### config.mk
export PLATFORM = ihp-sg13g2
export DESIGN_NAME = fetch_stage
export DESIGN_NICKNAME = d
export VERILOG_FILES = /design/src/rtl/fetch_stage.sv
export SDC_FILE = /design/constraint.sdc
export NUM_CORES = 1
export LEC_CHECK = 0
export ABC_AREA = 1
export BUFFER_PORTS_ARGS = -buffer_cell sg13g2_buf_2
export CAP_MARGIN = 20
export CORE_ASPECT_RATIO = 2
export CORE_UTILIZATION = 45
export CTS_BUF_LIST = sg13g2_buf_2
export DETAILED_ROUTE_END_ITERATION = 7
export HOLD_SLACK_MARGIN = 0.05
export MAX_ROUTING_LAYER = Metal4
export PLACE_DENSITY = 0.79
export SLEW_MARGIN = 20
export SYNTH_ARGS = -nofsm -noshare
export SYNTH_HDL_FRONTEND = slang
export SYNTH_SLANG_ARGS = --single-unit
export TNS_END_PERCENT = 20
### constraint.sdc
create_clock -name clk -period 2.55 [get_ports clk]
set_input_delay 0.1275 -clock clk [delete_from_list [all_inputs] [get_ports clk]]
set_output_delay 0.1275 -clock clk [all_outputs]
set_load 0.01 [all_outputs]
### src/rtl/fetch_stage.sv
// ---------------------------------------------------------------------------
// fetch_stage
//
// Instruction-fetch stage and IF/ID pipeline register of the pipelined ARM
// core. Holds the fetch PC, selects the next PC (sequential, execute-stage
// branch target or writeback PC write), presents the fetch address to
// instruction memory and captures the returned word into the decode register.
//
// Ports:
//   clk           clock, all state updates on the rising edge
//   reset         asynchronous reset, active-low (0 = reset asserted)
//   StallF        hold PCF (from hazard unit)
//   StallD        hold the IF/ID register
//   FlashD        flush the IF/ID register to a bubble
//   BranchTakenE  execute-stage branch taken, redirect fetch to ALUResultE
//   PCSrcW        writeback writes PC, redirect fetch to ResultW
//   ALUResultE    branch target from execute
//   ResultW       PC value from writeback
//   imem_addr     fetch address to instruction memory (= PCF)
//   imem_req      fetch request, high whenever reset is deasserted
//   imem_rdy      imem_rdata is valid this cycle for imem_addr
//   imem_rdata    instruction word returned by instruction memory
//   PCF           current fetch PC
//   InstrD        instruction presented to decode
//   PCPlus8D      architectural PC read value for InstrD (its fetch PC + 8)
//   ValidD        InstrD is a real instruction (0 for bubbles)
// ---------------------------------------------------------------------------
module fetch_stage #(
  parameter logic [31:0] RESET_PC  = 32'h0000_0000,
  parameter logic [31:0] NOP_INSTR = 32'hE1A0_0000  // MOV R0,R0
) (
  input  logic        clk,
  input  logic        reset,
  input  logic        StallF,
  input  logic        StallD,
  input  logic        FlashD,
  input  logic        BranchTakenE,
  input  logic        PCSrcW,
  input  logic [31:0] ALUResultE,
  input  logic [31:0] ResultW,
  output logic [31:0] imem_addr,
  output logic        imem_req,
  input  logic        imem_rdy,
  input  logic [31:0] imem_rdata,
  output logic [31:0] PCF,
  output logic [31:0] InstrD,
  output logic [31:0] PCPlus8D,
  output logic        ValidD
);

  // -------------------------------------------------------------------------
  // Fetch PC
  // -------------------------------------------------------------------------
  logic [31:0] pc_q;
  logic [31:0] pc_d;
  logic [31:0] pc_plus4;
  logic [31:0] pc_plus8;
  logic        redirect;
  logic        pc_en;
  logic        fetch_ok;

  assign pc_plus4 = pc_q + 32'd4;
  assign pc_plus8 = pc_q + 32'd8;
  assign redirect = PCSrcW | BranchTakenE;

  // A redirect always loads, even while fetch is stalled or memory is not
  // ready: the wrong-path word in flight is simply never captured.
  assign pc_en = redirect | (imem_rdy & ~StallF);

  // Word captured this cycle only if memory delivered it, fetch is not held
  // and the fetch address is not being discarded by a redirect.
  assign fetch_ok = imem_rdy & ~StallF & ~BranchTakenE & ~PCSrcW;

  always_comb begin
    pc_d = pc_q;
    if (PCSrcW) begin
      pc_d = ResultW;
    end else if (BranchTakenE) begin
      pc_d = ALUResultE;
    end else if (pc_en) begin
      pc_d = pc_plus4;
    end
  end

  always_ff @(posedge clk or negedge reset) begin
    if (!reset) begin
      pc_q <= RESET_PC;
    end else if (pc_en) begin
      pc_q <= pc_d;
    end
  end

  // -------------------------------------------------------------------------
  // IF/ID register
  // -------------------------------------------------------------------------
  logic [31:0] instr_q;
  logic [31:0] instr_d;
  logic [31:0] pc8_q;
  logic [31:0] pc8_d;
  logic        valid_q;
  logic        valid_d;

  // Flush beats stall; a stall holds; otherwise a bubble is loaded whenever
  // no word was fetched, so a held PC is never issued twice.
  always_comb begin
    instr_d = instr_q;
    pc8_d   = pc8_q;
    valid_d = valid_q;
    if (FlashD) begin
      instr_d = NOP_INSTR;
      pc8_d   = 32'd0;
      valid_d = 1'b0;
    end else if (!StallD) begin
      if (fetch_ok) begin
        instr_d = imem_rdata;
        pc8_d   = pc_plus8;
        valid_d = 1'b1;
      end else begin
        instr_d = NOP_INSTR;
        pc8_d   = 32'd0;
        valid_d = 1'b0;
      end
    end
  end

  always_ff @(posedge clk or negedge reset) begin
    if (!reset) begin
      instr_q <= NOP_INSTR;
      pc8_q   <= 32'd0;
      valid_q <= 1'b0;
    end else begin
      instr_q <= instr_d;
      pc8_q   <= pc8_d;
      valid_q <= valid_d;
    end
  end

  // -------------------------------------------------------------------------
  // Outputs
  // -------------------------------------------------------------------------
  assign imem_req  = reset;
  assign imem_addr = pc_q;
  assign PCF       = pc_q;
  assign InstrD    = instr_q;
  assign PCPlus8D  = pc8_q;
  assign ValidD    = valid_q;

endmodule
**After elaboration in Yosys (flattened, before gate mapping)**

Cells that the tools add are included.

- Register bits: 97
- Word-level logic and storage cells: 26
- Input port bits: 104

- Eq/ne operators: 1
- Bitwise gates (word level): 8
- Muxes and demuxes: 11
- Add/subtract/negate cells: 2

Operator list:

| cell | number |
|---|---|
| $mux 32 | 8 |
| $add 32x3->32 const B | 1 |
| $add 32x4->32 const B | 1 |
| $and 1x1->1 | 3 |
| $mux 1 | 3 |
| $not 1->1 | 3 |
| $ne 2x1->1 const B | 1 |
| $or 1x1->1 | 2 |

**Longest topological paths before layout**

Gate-level depths: netlist of the first run.

- Depth in word-level cells: 7
- Gate-level depth with buffers: 11
- Gate-level depth less buffers: 11

**Least setup slack after synthesis of the first run**

OpenSTA, ideal clock, no wires.

- Path kind: register -> register
- Start point: reg pc_q[3], in the netlist PCF[3]
- End point: reg pc8_q[28], in the netlist PCPlus8D[28]
- Data arrival time: 1.035 ns
- Path slack: 1.396 ns
- Cell stages (with the launch flop): 10
- Clock period less this slack: 1.154 ns
- Setup time: 0.119 ns
- Required time: 2.431 ns
- Cell sequence: dfrbpq_1 > nand3_1 > nor2_2 > nand2_2 > nor2_2 > nand3_1 > nor2b_2 > nand4_1 > nand2_1 > nand2_2

- Cells in the longest elaborated chain, start to end: 4

Ends and longest elaborated chain:

| what | line | RTL |
|---|---|---|
| start: declaration | 54 | `logic [31:0] pc_q;` |
| start signal: assignment | 89 | `pc_q <= pc_d;` |
| $add 32x4->32 | 63 | `assign pc_plus8 = pc_q + 32'd8;` |
| $mux 32 | 114 | `if (fetch_ok) begin` |
| $mux 32 | 113 | `end else if (!StallD) begin` |
| $mux 32 | 109 | `if (FlashD) begin` |
| end signal: assignment | 133 | `pc8_q <= pc8_d;` |
| end: declaration | 98 | `logic [31:0] pc8_q;` |

Every way passes these cells. The select of a mux whose other input is x is not followed.
A chain may end at the register's enable or synchronous reset.

**Worst setup path after layout of the first run**

- Start point: reg pc_q[3], in the netlist PCF[3]
- End point: reg pc_q[14], in the netlist PCF[14]

- Cells in the longest elaborated chain, start to end: 3

Ends and longest elaborated chain:

| what | line | RTL |
|---|---|---|
| $add 32x3->32 | 62 | `assign pc_plus4 = pc_q + 32'd4;` |
| $mux 32 | 78 | `end else if (BranchTakenE) begin` |
| $mux 32 | 76 | `if (PCSrcW) begin` |

Every way passes these cells.

==> out/metrics.yaml, run 1 <==
post_drt_wl_per_cell_um: 27.7
drt_iter0_markers: 458
dr.pass1.iters: 5
finalSetupViolations: 0
finalHoldViolations: 0
reg2reg_to: "PCF[14]"
min_to: "PCF[19]"
worst_slew_pin_slew_ns: 0.501
startpoint_type: "register"
synth.area.top_cells: "dfrbpq_1, nand2_1, o21ai_1, inv_1, buf_1"
final_area_um2: 13500
finalPower_uw: 3250
ys_types: 30
rr_worst_depth: 7
rsz0062_at_grt: "no"
path_max_fanout: 8
drv_slew: 0
critical_path_required_ns: 2.80
crit_buf_inv: 2
diodes: 0
syn-instance-count: 695
pre_cts_slack_ns: 0.902
hp-class: "input port to register"
nets: 1131
crit_family: "simple AND/OR/NAND/NOR gates"
coreArea_um2: 21700
chipWidth_um: 140
synth_top_cell_by_area: "dfrbpq_1"
synth-seq-cells: 97
placed_cell_area_um2: 11800
cts-htree-levels: 4
wl_mm: 28.8
p_leak_uw: 0.596
cpMaxStageDelayCell: "nand4_1"
ir_drop_v: 0.00459
place_congestion: 0.672
area_growth_pct: 36.5
crit_chain: "nand3_1 > nor2_2 > nand4_1 > inv_1 > a21o_1 > a21oi_1 > dlygate4sd3_1"
period_share_pct: 77.9
worstSetupEndpointType: "register"
grt_usage_pct: 15.7
clk_latency_ns: 0.36
die_y_um: 245
critPathMaxStageDelay_ns: 0.44
drc: 0
finalWorstSetupSlack_ns: 0.564
finalSetupTns_ns: 0
violations: "fanout limit"
cts_root_buf: "buf_2"
outcome: "finished with violations"
slew_headroom_pct: 80.0
tapcell.inserted: 0
num_rows: 55
pin_count: 234
netlist_area_um2: 9890
max_cap_viol_count: 0
grt_pass1_wl_mm: 42.3
hold_path_depth: 5
cts.path.max_buffers: 2
cts_tree: "done"
yosysSeqAreaShare_pct: 48.1
cts_resized: 0
skew_ns: 0.0177
critPathArrivalTime_ns: 2.24
cts.sinks: 97
drive_gt1_share_pct: 26.8
drv_fanout: 1
grt_pass1_vias: 5785
numCtsBuffers: 17
antenna_left: 0
syn_avg_cell_area_um2: 14.2
grt_max_degree: 17
initial_core_util_pct: 45.7
fin_util_pct: 62.4
worstSetupPathType: "register to register"
cellPowerDensity_nw_per_um2: 241
min_period_ns: 1.99
vias: 5977
antenna_found_initial: 0
clock.fmax_mhz: 503
clkTransAtPathRegs_ns: 0.08
hold_start: "ALUResultE[19]"
reg2reg_slack_ns: 0.56
die_area_um2: 34200
portBuffers: 233
via_per_inst: 5.75
timing.rr.start: "PCF[3]"
gr-total-overflow: 0
dp_hpwl_mm: 22.3
synth_top_area_share_pct: 48.1
syn-num-nets: 799
yosys_warnings: 1
cell type report:
| type | count | area [µm²] |
|---|---|---|
| clock buffer | 17 | 154 |
| inverter | 97 | 537 |
| clock inverter | 15 | 81.6 |
| timing repair buffer | 383 | 4030 |
| multi-input combinational | 431 | 3950 |
| sequential | 97 | 4750 |
| fill | 1153 | 8150 |
power breakdown:
part | switching, µW | internal (µW)
Combinational | 279 | 287
Sequential | 79.6 | 2110
Clock | 341 | 148
Total | 700 | 2550
per-layer routing:
metal	global-route usage (%)	routed length (µm)	part of all wire, %	vias to the layer above
Metal5	-	0	0	-
Metal4	0.411	1800	6.3	0
Metal3	15.8	11900	41	253
Metal2	30.7	15100	52	2737
Metal1	-	-	-	2987
worst min-delay path, delay by kind of cell:
kind,cells,cell delay [ns]
AOI/OAI and AO/OA,3,0.15
buffers and inverters,1,0.05
and+or+nand+nor,1,0.04
through the flow:
step | hold WS, ns | std cells
4_1_cts | 0.0510 | 1034
3_3_place_gp | 0.272 | 917
6_report | 0.0827 | 1040
2_1_floorplan | 0.209 | 695
3_5_place_dp | 0.273 | 917
5_1_grt | 0.0507 | 1040
how the worst max path moves through the flow:
| stage | slack (ns) | startpoint | endpoint | cells past startpoint |
|---|---|---|---|---|
| 2_1_floorplan | 1.40 | PCF[3] | PCPlus8D[28] | 9 |
| 3_3_place_gp | 0.91 | PCF[3] | PCPlus8D[23] | 8 |
| 3_5_place_dp | 0.90 | PCF[3] | PCPlus8D[23] | 8 |
| 4_1_cts | 0.63 | PCF[3] | PCF[14] | 7 |
| 5_1_grt | 0.45 | PCF[3] | PCF[14] | 7 |
| 6_report | 0.56 | PCF[3] | PCF[14] | 7 |
what timing repair did:
item | 4_1_cts | 5_1_grt
hold buffers | 85 | 6
setup buffers | 0 | 0
hold endpoints to repair | 64 | 4
Yosys cell counts:
cell type	n
nor4_1	1
nand3_1	31
o21ai_1	80
dfrbpq_1	97
nand3b_1	2
and2_1	4
inv_4	1
buf_4	4
nor2b_2	3
nor2_2	12
a221oi_1	16
a22oi_1	24
inv_1	94
nor3_1	10
a21oi_1	30
nor2b_1	3
nand4_1	8
nand2_2	7
buf_8	6
nor2_1	33
nand2_1	135
buf_1	51
nand2b_1	3
a21o_1	9
inv_2	2
xor2_1	2
xnor2_1	14
nor3_2	2
nand2b_2	2
buf_2	9
state kept, by name, indices dropped and copies added (netlist names):
name	cells
InstrD	32
PCF	32
PCPlus8D	32
ValidD	1
cell families (layout without fill, tap and decap cells):
family | after synthesis | after routing | synth area share, %
DFF | 97 | 97 | 48.1
AOI/OAI and AO/OA | 159 | 159 | 16.2
buffers and inverters | 167 | 512 | 12.0
xor gates and xnor gates | 16 | 16 | 2.35
and+or+nand+nor | 256 | 256 | 21.4
cell usage in the layout, fill, tap and decap left out, types with 30 or more instances in the layout:
| master | synthesis | routed |
|---|---|---|
| buf_1 | 51 | 59 |
| inv_1 | 94 | 109 |
| nand3_1 | 31 | 31 |
| nor2_1 | 33 | 33 |
| o21ai_1 | 80 | 80 |
| buf_2 | 9 | 250 |
| dlygate4sd3_1 | 0 | 91 |
| dfrbpq_1 | 97 | 97 |
| a21oi_1 | 30 | 30 |
| nand2_1 | 135 | 135 |
(Power assumes the default switching activity.)
==> inputs of run 2 (changes only) <==
==> constraint.sdc (replaced) <==
create_clock -name clk -period 1.92 [get_ports clk]
set_input_delay 0.096 -clock clk [delete_from_list [all_inputs] [get_ports clk]]
set_output_delay 0.096 -clock clk [all_outputs]
set_load 0.01 [all_outputs]
==> run 2 against run 1 <==
Compared with the run above: the flow still finishes with violations (fanout limit); final cell count grew 1.3%; hold slack gained 0.050 ns; design area grew 1.5%; clock power up 35%; flip-flop and latch count is the same; critical path type unchanged; largest power group unchanged.
==> out/metrics.yaml, run 2 (same netlist as run 1, synthesis figures left out) <==
finalSetupViolations: 0
wl_mm: 29.0
max_cap_viol_count: 0
drt_iter0_markers: 478
clock.fmax_mhz: 585
cts_tree: "done"
worst_slew_pin_slew_ns: 0.356
grt_pass1_wl_mm: 42.5
critical_path_required_ns: 2.16
cpMostUsedCell: "nor2_2"
drv_fanout: 1
via_per_inst: 5.78
ir_drop_v: 0.00450
hp-class: "input port to register"
num_rows: 55
die_y_um: 245
initial_core_util_pct: 45.7
hold_start: "BranchTakenE"
min_to: "PCF[8]"
nets: 1145
critPathArrivalTime_ns: 1.95
diodes: 0
place_congestion: 0.675
coreArea_um2: 21700
finalHoldViolations: 0
min_period_ns: 1.71
cpMaxStageDelayCell: "dlygate4sd3_1"
layout_commonest_cell: "buf_2"
tapcell.inserted: 0
chipWidth_um: 140
cts.path.max_buffers: 2
p_leak_uw: 0.583
drc: 0
reg2reg_slack_ns: 0.21
dp_hpwl_mm: 22.5
die_area_um2: 34200
antenna_found_initial: 0
grt_usage_pct: 15.7
grt_max_degree: 17
clk_latency_ns: 0.36
outcome: "finished with violations"
pin_count: 234
drive_gt1_share_pct: 26.7
dr.pass1.iters: 5
area_growth_pct: 38.5
cellPowerDensity_nw_per_um2: 317
layout_common_cells: "buf_2, nand2_1, inv_1"
violations: "fanout limit"
grt_pass1_vias: 5963
startpoint_type: "register"
slew_headroom_pct: 85.8
skew_ns: 0.0221
post_drt_wl_per_cell_um: 27.5
worstSetupPathType: "register to register"
rr_worst_depth: 9
worstSetupEndpointType: "register"
hold_path_depth: 6
timing.rr.start: "PCF[3]"
vias: 6095
drv_slew: 0
rsz0062_at_grt: "no"
holdWs_ns: 0.133
period_share_pct: 89.0
gr-total-overflow: 0
crit_chain: "nand3_1 > nor2_2 > nand2_2 > nor2_2 > nand2_1 > nor2_1 > nor3_1 > a21oi_1 > dlygate4sd3_1"
cts-htree-levels: 4
reg2reg_to: "PCF[14]"
cts.sinks: 97
portBuffers: 233
clkTransAtPathRegs_ns: 0.09
cts_root_buf: "buf_2"
numCtsBuffers: 17
finalSetupTns_ns: 0
critPathMaxStageDelay_ns: 0.38
path_max_fanout: 7
antenna_left: 0
[run 2: changes by cell type in the layout (fill, tap and decap cells not counted)]
cell / change
dlygate4sd3_1: +10
buf_2: +1
dfrbpq_2: +1
buf_1: +3
dfrbpq_1: -1
[run 2: final cells by class]
type | count | area [µm²]
multi-input combinational | 431 | 3950
sequential | 97 | 4750
timing repair buffer | 397 | 4220
fill | 1159 | 7960
clock inverter | 15 | 81.6
inverter | 97 | 537
clock buffer | 17 | 154
[run 2: power by group]
part	switching [µW]	internal (µW)
combinational	375	395
sequential	107	2810
clock	463	197
[run 2: repair_timing]
item | 4_1_cts | 5_1_grt
setup buffers | 0 | 1
hold endpoints to repair | 66 | 7
resized for setup | 0 | 1
hold buffers | 90 | 11
endpoints found under the setup margin | 0 | 1
[run 2: how the worst max path moves through the flow]
| stage | startpoint | to | slack [ns] | depth (start not counted) |
|---|---|---|---|---|
| after global placement | PCF[3] | PCF[26] | 0.37 | 10 |
| after global routing | PCF[3] | PCF[14] | 0.09 | 9 |
| final | PCF[3] | PCF[14] | 0.21 | 9 |
| after CTS | PCF[3] | PCF[14] | 0.09 | 7 |
| after floorplan | PCF[3] | PCPlus8D[28] | 0.77 | 9 |
| after detailed placement | PCF[3] | PCF[26] | 0.34 | 10 |
[run 2: metal layers]
layer	vias up	routed length, µm	GRT usage, %
Metal4	0	1920	0.671
Metal1	3025	-	-
Metal5	-	0	-
Metal2	2809	15000	30.2
Metal3	261	12100	16.2
[run 2: worst max-delay path, delay by kind of cell, from the launching register on]
family / cells / cell delay [ns]
buffers and inverters: 1 / 0.38
AOI/OAI and AO/OA: 1 / 0.08
DFF: 1 / 0.28
and+or+nand+nor: 7 / 0.85
[run 2: metrics by stage]
step	setup slack, ns	utilization (%)	cells	instance area (µm²)	total power [µW]
5_1_grt	0.0947	63.3	1054	13700	4500
4_1_cts	0.0853	62.4	1042	13500	4320
6_report	0.211	63.3	1054	13700	4340
3_3_place_gp	0.369	54.5	920	11800	3570
3_5_place_dp	0.336	54.5	920	11800	3580
2_1_floorplan	0.766	-	695	9890	3280
==> inputs of run 3 (changes only) <==
==> constraint.sdc (replaced) <==
create_clock -name clk -period 1.7 [get_ports clk]
set_input_delay 0.085 -clock clk [delete_from_list [all_inputs] [get_ports clk]]
set_output_delay 0.085 -clock clk [all_outputs]
set_load 0.01 [all_outputs]
==> run 3 against run 2 <==
Compared with the run above: the flow still finishes with violations (fanout limit); hold slack got worse by 0.060 ns; combinational power rose by 14%; non-clock buffer count increased by 6; fmax increased by 11%; clock power grew 12%; design area hardly changed.
==> out/metrics.yaml, run 3 (same netlist as run 1, synthesis figures left out) <==
pin_count: 234
ir_drop_v: 0.00517
layout_common_cells: "buf_2, nand2_1, inv_1"
cts.path.max_buffers: 2
rsz0062_at_grt: "no"
antenna_left: 0
cts_tree: "done"
tapcell.inserted: 0
min_period_ns: 1.53
period_share_pct: 90.3
num_rows: 55
postCtsSetupBuffers: 0
dp.cells: 931
critPathArrivalTime_ns: 1.77
drc: 0
grt_max_degree: 17
cellPowerDensity_nw_per_um2: 357
path_max_fanout: 7
worst_slew_pin_slew_ns: 0.309
violations: "fanout limit"
fin_util_pct: 63.3
drt_iter0_markers: 528
critical_path_required_ns: 1.94
clkTransAtPathRegs_ns: 0.08
hp-class: "input port to register"
grt_usage_pct: 16.2
initial_core_util_pct: 45.7
die_area_um2: 34200
layout_commonest_cell: "buf_2"
dr.pass1.iters: 4
portBuffers: 233
die_y_um: 245
startpoint_type: "register"
finalSetupTns_ns: 0
cts-htree-levels: 4
outcome: "finished with violations"
gr-total-overflow: 0
numCtsBuffers: 17
diodes: 0
max_cap_viol_count: 0
antenna_found_initial: 0
instances_no_fill: 1060
coreArea_um2: 21700
clk_latency_ns: 0.36
finalSetupViolations: 0
cts_hold_buf: 94
skew_ns: 0.0136
worstSetupEndpointType: "register"
p_leak_uw: 0.583
cts_resized: 0
drive_gt1_share_pct: 26.8
slew_headroom_pct: 87.7
post_drt_wl_per_cell_um: 27.8
finalHoldViolations: 0
grt_pass1_wl_mm: 44.1
dp_hpwl_mm: 23.1
wl_mm: 29.5
n_fill_cell: 1153
clock.fmax_mhz: 652
cts.sinks: 97
grt_pass1_vias: 6145
via_per_inst: 5.76
area_growth_pct: 38.6
worstSetupPathType: "register to register"
place_congestion: 0.694
drv_slew: 0
cts_root_buf: "buf_2"
nets: 1151
vias: 6104
drv_fanout: 1
chipWidth_um: 140
## run 3: cell types whose count changed in the layout (fill, tap and decap cells not counted), sizes merged
cell	delta
dlygate4sd3	-4
buf	+10
## run 3: layout make-up
cell class	instances	area [µm²]	share of cell area (%)
clock buffers	17	154	1.12
repair buffers	403	4240	30.9
multi-input cells	431	3950	28.8
inverters	97	537	3.92
clock inverters	15	81.6	0.595
flip-flops and latches	97	4750	34.7
## run 3: routing by layer
layer,GRT usage (%),wire (µm)
Metal5,-,0
Metal4,1.04,2100
Metal3,16.6,12200
Metal2,31.0,15100
## run 3: path summary, 6_finish.rpt
| check | startpoint | to | slack (ns) | cells past startpoint |
|---|---|---|---|---|
| min | BranchTakenE | PCF[14] | 0.07 | 5 |
| min in group asynchronous | reset | PCF[24] | 0.32 | 2 |
| max | PCF[19] | PCF[26] | 0.17 | 8 |
| max in group asynchronous | reset | PCF[16] | 0.82 | 4 |
| min reg2reg | InstrD[29] | InstrD[29] | 0.30 | 2 |
| max reg2reg | PCF[19] | PCF[26] | 0.17 | 8 |
## run 3: power by group
part	switching, µW	internal [µW]
sequential	112	3170
combinational	435	443
clock	515	223
## run 3: per-stage QoR
stage | setup WS, ns | hold slack (ns) | power, µW | instance area, µm²
floorplan | 0.546 | 0.166 | 3700 | 9890
global placement | 0.236 | 0.227 | 4040 | 11900
detailed placement | 0.225 | 0.228 | 4050 | 11900
CTS | 0.202 | 0.0511 | 4900 | 13700
global route | 0.0220 | 0.0529 | 5080 | 13700
finish | 0.165 | 0.0731 | 4900 | 13700
## run 3: critical path, cell delays in order (launching register included)
cell and delay, ns:
dfrbpq_1 0.32, inv_1 0.15, nor3_1 0.16, nand2_1 0.12
nor2_1 0.20, nand3_1 0.21, xnor2_1 0.11, nand2_1 0.07
a21oi_1 0.07
